[src/rtl/logic_capture_buffer.sv]
// -----------------------------------------------------------------------------
// logic_capture_buffer
// Multi-channel logic-analyser capture buffer. After arm, samples (taken only
// on ena=1 cycles) are written into a circular buffer. PRETRIG samples are kept
// ahead of the trigger; the trigger sample plus the following samples fill the
// rest of the DEPTH-entry window. The window is then read out oldest first,
// one sample per rd_req pulse.
//
// Optional feature macro: CAPTURE_EDGE_TRIG_EN
//   defined   -> trigger on a rising edge of the match condition
//   undefined -> trigger on the match level
//
// Ports
//   clk        clock
//   rst_n      synchronous active-low reset
//   ena        sample enable
//   sample_in  channel inputs            [CHANNELS]
//   trig_mask  1 = channel in trigger    [CHANNELS]
//   trig_value required level per channel[CHANNELS]
//   arm        start-capture pulse (honoured only in IDLE)
//   rd_req     readout request, one sample per pulse (honoured only in DONE)
//   rd_data    read sample, held while rd_valid=0 [CHANNELS]
//   rd_valid   one-cycle pulse marking rd_data
//   done       capture complete, buffer readable
//   state      FSM code: IDLE=0 PRE=1 ARMED=2 POST=3 DONE=4
// -----------------------------------------------------------------------------
module logic_capture_buffer #(
   parameter int CHANNELS = 7,
   parameter int DEPTH    = 64,
   parameter int PRETRIG  = 16
) (
   input  logic                clk,
   input  logic                rst_n,
   input  logic                ena,
   input  logic [CHANNELS-1:0] sample_in,
   input  logic [CHANNELS-1:0] trig_mask,
   input  logic [CHANNELS-1:0] trig_value,
   input  logic                arm,
   input  logic                rd_req,
   output logic [CHANNELS-1:0] rd_data,
   output logic                rd_valid,
   output logic                done,
   output logic [2:0]          state
);

   localparam int AW = $clog2(DEPTH);
   localparam int CW = AW + 1;
   localparam logic [CW-1:0] PRE_CNT  = CW'(PRETRIG);
   localparam logic [CW-1:0] POST_CNT = CW'(DEPTH - PRETRIG);
   localparam logic [AW-1:0] PRE_OFS  = AW'(PRETRIG);
   localparam logic [AW-1:0] RD_LAST  = AW'(DEPTH - 1);

   typedef enum logic [2:0] {
      S_IDLE  = 3'd0,
      S_PRE   = 3'd1,
      S_ARMED = 3'd2,
      S_POST  = 3'd3,
      S_DONE  = 3'd4
   } state_t;

   state_t              r_state;
   state_t              w_state_next;
   logic [CHANNELS-1:0] r_mem [DEPTH];
   logic [AW-1:0]       r_wptr;
   logic [AW-1:0]       r_rptr;
   logic [AW-1:0]       r_trig_addr;
   logic [AW-1:0]       r_rd_cnt;
   logic [CW-1:0]       r_cnt;
   logic                r_done;
   logic                r_rd_valid;
   logic [CHANNELS-1:0] r_rd_data;

   logic w_match;
   logic w_trig;
   logic w_write;
   logic w_cnt_hit_pre;
   logic w_cnt_hit_post;
   logic w_read_last;

   assign w_match        = (((sample_in ^ trig_value) & trig_mask) == {CHANNELS{1'b0}});
   assign w_write        = ena && ((r_state == S_PRE) || (r_state == S_ARMED) || (r_state == S_POST));
   assign w_cnt_hit_pre  = ((r_cnt + CW'(1)) == PRE_CNT);
   assign w_cnt_hit_post = ((r_cnt + CW'(1)) == POST_CNT);
   assign w_read_last    = (r_state == S_DONE) && rd_req && (r_rd_cnt == RD_LAST);

`ifdef CAPTURE_EDGE_TRIG_EN
   logic r_prev_match;

   // Match history; held at 1 outside ARMED so a match already present on entry needs a mismatch first
   always_ff @(posedge clk) begin
      if (!rst_n) begin
         r_prev_match <= 1'b1;
      end else if (r_state != S_ARMED) begin
         r_prev_match <= 1'b1;
      end else if (ena) begin
         r_prev_match <= w_match;
      end else begin
         r_prev_match <= r_prev_match;
      end
   end

   assign w_trig = (r_state == S_ARMED) && ena && w_match && !r_prev_match;
`else
   assign w_trig = (r_state == S_ARMED) && ena && w_match;
`endif

   // FSM state register
   always_ff @(posedge clk) begin
      if (!rst_n) begin
         r_state <= S_IDLE;
      end else begin
         r_state <= w_state_next;
      end
   end

   // FSM next-state logic
   always_comb begin
      w_state_next = r_state;
      case (r_state)
         S_IDLE: begin
            if (arm) begin
               w_state_next = (PRE_CNT == {CW{1'b0}}) ? S_ARMED : S_PRE;
            end else begin
               w_state_next = S_IDLE;
            end
         end
         S_PRE: begin
            if (ena && w_cnt_hit_pre) begin
               w_state_next = S_ARMED;
            end else begin
               w_state_next = S_PRE;
            end
         end
         S_ARMED: begin
            // A one-sample post window is filled by the trigger itself
            if (w_trig) begin
               w_state_next = (POST_CNT == CW'(1)) ? S_DONE : S_POST;
            end else begin
               w_state_next = S_ARMED;
            end
         end
         S_POST: begin
            if (ena && w_cnt_hit_post) begin
               w_state_next = S_DONE;
            end else begin
               w_state_next = S_POST;
            end
         end
         S_DONE: begin
            if (w_read_last) begin
               w_state_next = S_IDLE;
            end else begin
               w_state_next = S_DONE;
            end
         end
         default: w_state_next = S_IDLE;
      endcase
   end

   // Sample storage; contents survive reset
   always_ff @(posedge clk) begin
      if (rst_n && w_write) begin
         r_mem[r_wptr] <= sample_in;
      end
   end

   // Pointers, counters, trigger address and read port
   always_ff @(posedge clk) begin
      if (!rst_n) begin
         r_wptr      <= {AW{1'b0}};
         r_rptr      <= {AW{1'b0}};
         r_trig_addr <= {AW{1'b0}};
         r_rd_cnt    <= {AW{1'b0}};
         r_cnt       <= {CW{1'b0}};
         r_done      <= 1'b0;
         r_rd_valid  <= 1'b0;
         r_rd_data   <= {CHANNELS{1'b0}};
      end else begin
         r_rd_valid <= 1'b0;
         r_done     <= (w_state_next == S_DONE);
         if (w_write) begin
            r_wptr <= r_wptr + AW'(1);
         end
         case (r_state)
            S_IDLE: begin
               if (arm) begin
                  r_cnt <= {CW{1'b0}};
               end
            end
            S_PRE: begin
               if (ena) begin
                  // Cleared on the way to ARMED so it can count the post window
                  r_cnt <= w_cnt_hit_pre ? {CW{1'b0}} : (r_cnt + CW'(1));
               end
            end
            S_ARMED: begin
               if (w_trig) begin
                  r_trig_addr <= r_wptr;
                  r_cnt       <= CW'(1);
                  r_rptr      <= r_wptr - PRE_OFS;
                  r_rd_cnt    <= {AW{1'b0}};
               end
            end
            S_POST: begin
               if (ena) begin
                  r_cnt <= r_cnt + CW'(1);
                  if (w_cnt_hit_post) begin
                     r_rptr   <= r_trig_addr - PRE_OFS;
                     r_rd_cnt <= {AW{1'b0}};
                  end
               end
            end
            S_DONE: begin
               if (rd_req) begin
                  r_rd_data  <= r_mem[r_rptr];
                  r_rd_valid <= 1'b1;
                  r_rptr     <= r_rptr + AW'(1);
                  r_rd_cnt   <= r_rd_cnt + AW'(1);
               end
            end
            default: begin
               r_cnt <= {CW{1'b0}};
            end
         endcase
      end
   end

   assign state    = r_state;
   assign done     = r_done;
   assign rd_valid = r_rd_valid;
   assign rd_data  = r_rd_data;

endmodule
[config.mk]
export PLATFORM = asap7
export DESIGN_NAME = logic_capture_buffer
export DESIGN_NICKNAME = d
export VERILOG_FILES = /design/src/rtl/logic_capture_buffer.sv
export SDC_FILE = /design/constraint.sdc
export NUM_CORES = 1
export LEC_CHECK = 0
export BUFFER_PORTS_ARGS = -buffer_cell BUFx4_ASAP7_75t_R
export CAP_MARGIN = 20
export CORE_ASPECT_RATIO = 0.7
export CORE_MARGIN = 1
export CORE_UTILIZATION = 63
export CORNER = WC
export DETAILED_ROUTE_END_ITERATION = 12
export PLACE_DENSITY = 0.94
export SLEW_MARGIN = 40
export SYNTH_ARGS = -nofsm -noshare
export SYNTH_HDL_FRONTEND = slang
export SYNTH_SLANG_ARGS = --single-unit
[constraint.sdc]
# times in ps, capacitances in fF
create_clock -name clk -period 530 [get_ports clk]
set_input_delay 79.5 -clock clk [delete_from_list [all_inputs] [get_ports clk]]
set_output_delay 79.5 -clock clk [all_outputs]
set_load 1 [all_outputs]
Yosys cells after proc, flatten, opt, wreduce, memory -nomap -nowiden

Memories as Yosys holds them, arrays and structs flattened. A register that Yosys moved wholly into a read port is not among the register bits.
Cells that the tools add are included.

Input port bits: 26
Memories: 1
Memory bits (writable): 448
Word-level logic and storage cells: 76
Register bits after elaboration: 36
Output and inout bits: 12

Muxes and demuxes: 25
Equality and inequality tests: 14
Reduce and logical (&&, ||, !) cells: 19
Add/subtract/negate cells: 6
Bitwise logic cells: 3

Memories:

| memory | depth | width | rd ports | clocked after Yosys merged registers in | write ports | RTL line | text |
|---|---|---|---|---|---|---|---|
| r_mem  | 64    | 7     | 1        | 1                                       | 1           | 63       | `logic [CHANNELS-1:0] r_mem [DEPTH];` |

Operators by type and width:

| cell                | count |
|---|---|
| $mux 6              | 8 |
| $pmux 6 s3          | 2 |
| $mux 7              | 5 |
| $pmux 7 s5          | 1 |
| $add 6x1->6 const B | 3 |
| $pmux 3 s5          | 1 |
| $ne 2x2->1 const B  | 6 |
| $sub 6x5->6 const B | 2 |
| $reduce_and 5->1    | 2 |
| $logic_and 1x1->1   | 8 |
| $add 7x1->7 const B | 1 |
| $and 7x7->7         | 1 |
| $eq 7x5->1 const B  | 1 |
| $eq 7x6->1 const B  | 1 |
| $logic_not 7->1     | 1 |
| $xor 7x7->7         | 1 |
| $eq 3x2->1 const B  | 2 |
| $eq 3x3->1 const B  | 2 |
| $eq 6x6->1 const B  | 1 |
| $mux 3              | 2 |
| $reduce_and 2->1    | 3 |
| $mux 1              | 5 |
| $eq 3x1->1 const B  | 1 |
| $logic_not 3->1     | 1 |
| other kinds (5)     | 6 |

Logic depth before layout (Yosys ltp)

Word-level depth: 7
Gate-level depth with buffers: 11
Mapped depth without buffers: 7

Worst setup path before layout

No wires, ideal clock.

Kind: reg2reg
Start point: register r_rptr[0]
End point: register r_rd_data[2], in the netlist rd_data[2], read port of r_mem
Buffers on the path: 3
Required time: 500.6 ps
Cell stages (with the launch flop): 11
Clock period less this slack: 475.8 ps
Setup slack: 54.2 ps
Arrival: 446.4 ps
Path through: DFFHQNx1 -> BUFx4f -> INVx1 -> AND2x2 -> BUFx6f -> BUFx4f -> AO222x2 -> OR3x1 -> OA211x2 -> OAI22x1 -> AO221x2

RTL lines:

| element                | RTL line | text |
|---|---|---|
| start, declared        | 65       | `logic [AW-1:0] r_rptr;` |
| start signal, assigned | 171      | `r_rptr <= {AW{1'b0}};` |
| start signal, assigned | 200      | `r_rptr <= r_wptr - PRE_OFS;` |
| start signal, assigned | 208      | `r_rptr <= r_trig_addr - PRE_OFS;` |
| end, declared          | 71       | `logic [CHANNELS-1:0] r_rd_data;` |

==> impl_metrics.csv <==
group,metric,value,unit
clocking,cts.htree.levels,1,
final_layout,syn_to_final_growth,4.54,%
sta,rsz0062_at_grt,"yes",
min_path,min_path_type,"input pin to flip-flop",
sta,setup_slack,-8.42,ps
clocking,root_buffer,"BUFx8",
final_layout,final_area,339,um2
routing,num_vias,22900,
worst_setup_path,rr_endpoint,"rd_data[2]$_SDFFE_PN0P_",
final_layout,nNetsFinal,2418,
floorplanning,core_area,511,um2
placed_design,port_buffers,37,
final_layout,mostFrequentLayoutCell,"AO21x1",
sta,min_period,538,ps
placed_design,post-dp-hpwl,4760,um
power,power.density,4740,nW/um2
grt,grtUsageTotal,14.1,%
sta,finalSetupViolCount,8,
clocking,cts_tree,"done",
grt,grt_max_degree,70,
floorplanning,start_util,63.5,%
clocking,cts.sink_count,490,
worst_setup_path,crit_path_start_kind,"flip-flop",
outcome,violations,"setup timing",
floorplanning,die_w,29.1,um
floorplanning,dieHeight,21.0,um
power,vdd_drop_max,4.12,mV
routing,drt-total-wl,7430,um
routing,wl_per_cell,2.87,um
min_path,min_from,"ena",
logic_synthesis,syn_area,325,um2
final_layout,fin_cells,2586,
sta,fin_skew,17.7,ps
min_path,hold_path_depth,3,
grt,grt_pass1_vias,20000,
routing,drc_errors,0,
clocking,numCtsBuffers,24,
routing,dr_wl_m3,3340,um
logic_synthesis,synth.area.top_cells,"DFFHQNx1 44%, AO21x1 16%, NOR2x1 12%, AO221x1 4.1%, BUFx2 3.8%",
grt,grt-ovfl-total,0,
sta,slew_viol_final,0,
worst_setup_path,crit_fanout,26,
logic_synthesis,yosys_register_bits,490,
routing,wirelength_m2,2480,um
final_layout,diodes,0,
sta,slew_headroom,44.2,%
routing,vias_per_cell,8.86,
worst_setup_path,r2r_start,"r_rptr[1]$_SDFFE_PN0P_",
clocking,clk_pin_slew,26,ps
worst_setup_path,cp-endpoint,"rd_data[2]$_SDFFE_PN0P_",
job,maxCapViolations,0,
sta,finalHoldViolCount,0,
final_layout,drive_above_1_share,19.5,%
logic_synthesis,synth_area_per_cell,0.132,um2
outcome,outcome,"finished with violations",
floorplanning,boundaryPins,38,
sta,setup-tns-final,-28.5,ps
clocking,clock_path_buffers,3,
placed_design,preCtsSetupSlack,-2.99,ps
sta,tightest_slew,179,ps
worst_setup_path,regToRegSetupSlack,-8,ps
sta,final.period_utilization,102,%
logic_synthesis,synth_nets,2485,
worst_setup_path,startpoint,"r_rptr[1]$_SDFFE_PN0P_",
clocking,clk_latency,141,ps
logic_synthesis,yosysWarnings,1,
floorplanning,row_count,70,
logic_synthesis,synth_top_area_share,44.0,%
placed_design,dp.cells,2528,
routing,firstDrtPassIters,4,
logic_synthesis,synth_cell_types,40,
grt,grt_pass1_wl,11100,um
worst_setup_path,r2r_cells,7,
floorplanning,dieArea,611,um2
worst_setup_path,worstPathArrival,648,ps
worst_setup_path,critPathKind,"flip-flop to flip-flop",
power,p_leak,4.66,uW
placed_design,postPlaceCellArea,324,um2
worst_setup_path,critPathRequiredTime,640,ps
logic_synthesis,yosys.area.top_type,"DFFHQNx1",
final_layout,layout_common_cells,"598 x AO21x1, 486 x DFFHQNx1, 462 x NOR2x1, 111 x AND2x2, 92 x AO221x1",
logic_synthesis,netlist_instances,2459,
sta,max_freq,1.86,GHz
final_layout,fin_util,66.4,%
logic_synthesis,yosysSeqAreaShare,44.0,%
routing,ant_nets,0,
placed_design,gp_congestion,0.623,
worst_setup_path,critPathCaptureType,"flip-flop",
routing,m4_wirelength,1470,um
routing,drt_first_iter_violations,811,
per-stage QoR:
step / power (uW) / hold slack, ps
after global routing: 1630 / 24.9
after detailed placement: 991 / 104
after global placement: 987 / 103
final: 1610 / 26.5
after CTS: 1600 / 21.9
after floorplan: 975 / 96.5
cells in the mapped netlist, drive strengths merged:
cell and instances:
AND5 7, OA22 4, OA221 2, INV 76
AOI221 6, OR2 20, OR4 6, AND4 15
AOI22 9, AO221 95, AOI21 5, BUF 238
AND2 111, OA21 48, OAI22 5, XOR2 6
OR3 32, AOI211 3, NAND2 45, OA222 1
XNOR2 4, OAI21 9, AND3 61, AO222 6
AO22 16, OA211 58, AO31 1, NAND3 3
NOR2 463, AO32 16, AO21 598, DFFHQN 490
worst min path at each step:
stage          slack, ps                      to
2_1_floorplan         97  r_mem[39][3]$_DFFE_PP_
3_3_place_gp         103  r_wptr[2]$_SDFFE_PN0P_
3_5_place_dp         104  r_mem[51][0]$_DFFE_PP_
4_1_cts               22   r_cnt[5]$_SDFFE_PN0P_
5_1_grt               25   r_cnt[3]$_SDFFE_PN0P_
6_report              27   r_cnt[5]$_SDFFE_PN0P_
cell type report:
type	count	area, um2
clock buffer	42	11.2
clock inverter	2	0.146
fill	2160	172
inverter	76	3.40
multi-input combinational	1655	160
sequential	490	143
tap	176	5.13
timing repair buffer	145	16.9
state kept, by name, summed over array words and instances (netlist names):
signal / flops
r_mem: 448
r_cnt: 7
rd_data: 7
r_rd_cnt: 6
r_rptr: 6
r_trig_addr: 6
r_wptr: 6
state: 3
rd_valid: 1
cell families (layout without fill, tap and decap cells):
logic type | after synthesis | in the layout | synth area share, %
AOI/OAI and AO/OA | 882 | 882 | 27.7
DFF | 490 | 490 | 44.0
and+or+nand+nor | 763 | 763 | 21.0
buffers and inverters | 314 | 265 | 6.85
xor gates and xnor gates | 10 | 10 | 0.494
worst max-delay path: stages, from the launching register on:
cell,delay [ps]
DFFHQNx3,128
AND2x2,76
BUFx6f,55
AO21x1,41
AO221x1,49
AO32x1,69
OAI22x1,29
AO221x2,51
power by group:
group	switching [uW]	internal (uW)
registers	9.12	877
logic	38.1	40.7
clock network	289	349
metal layers:
| metal | part of all wire [%] | track usage, % | vias to the layer above |
|---|---|---|---|
| M7 | 0 | 0 | - |
| M6 | 0.11 | 0 | 0 |
| M5 | 1.8 | 1.55 | 8 |
| M4 | 20 | 5.46 | 148 |
| M3 | 45 | 26.5 | 2295 |
| M2 | 33 | 35.2 | 12100 |
| M1 | - | - | 8341 |
timing repair:
item | in CTS | in global routing
endpoints found under the setup margin | 5 | 7
hold buffers | 1 | 0
gates cloned | 0 | 2
resized for setup | 4 | 10
setup buffers | 1 | 0
pin swaps | 1 | 3
hold endpoints to repair | 9 | 0
Power figures use the tool's default switching activity.
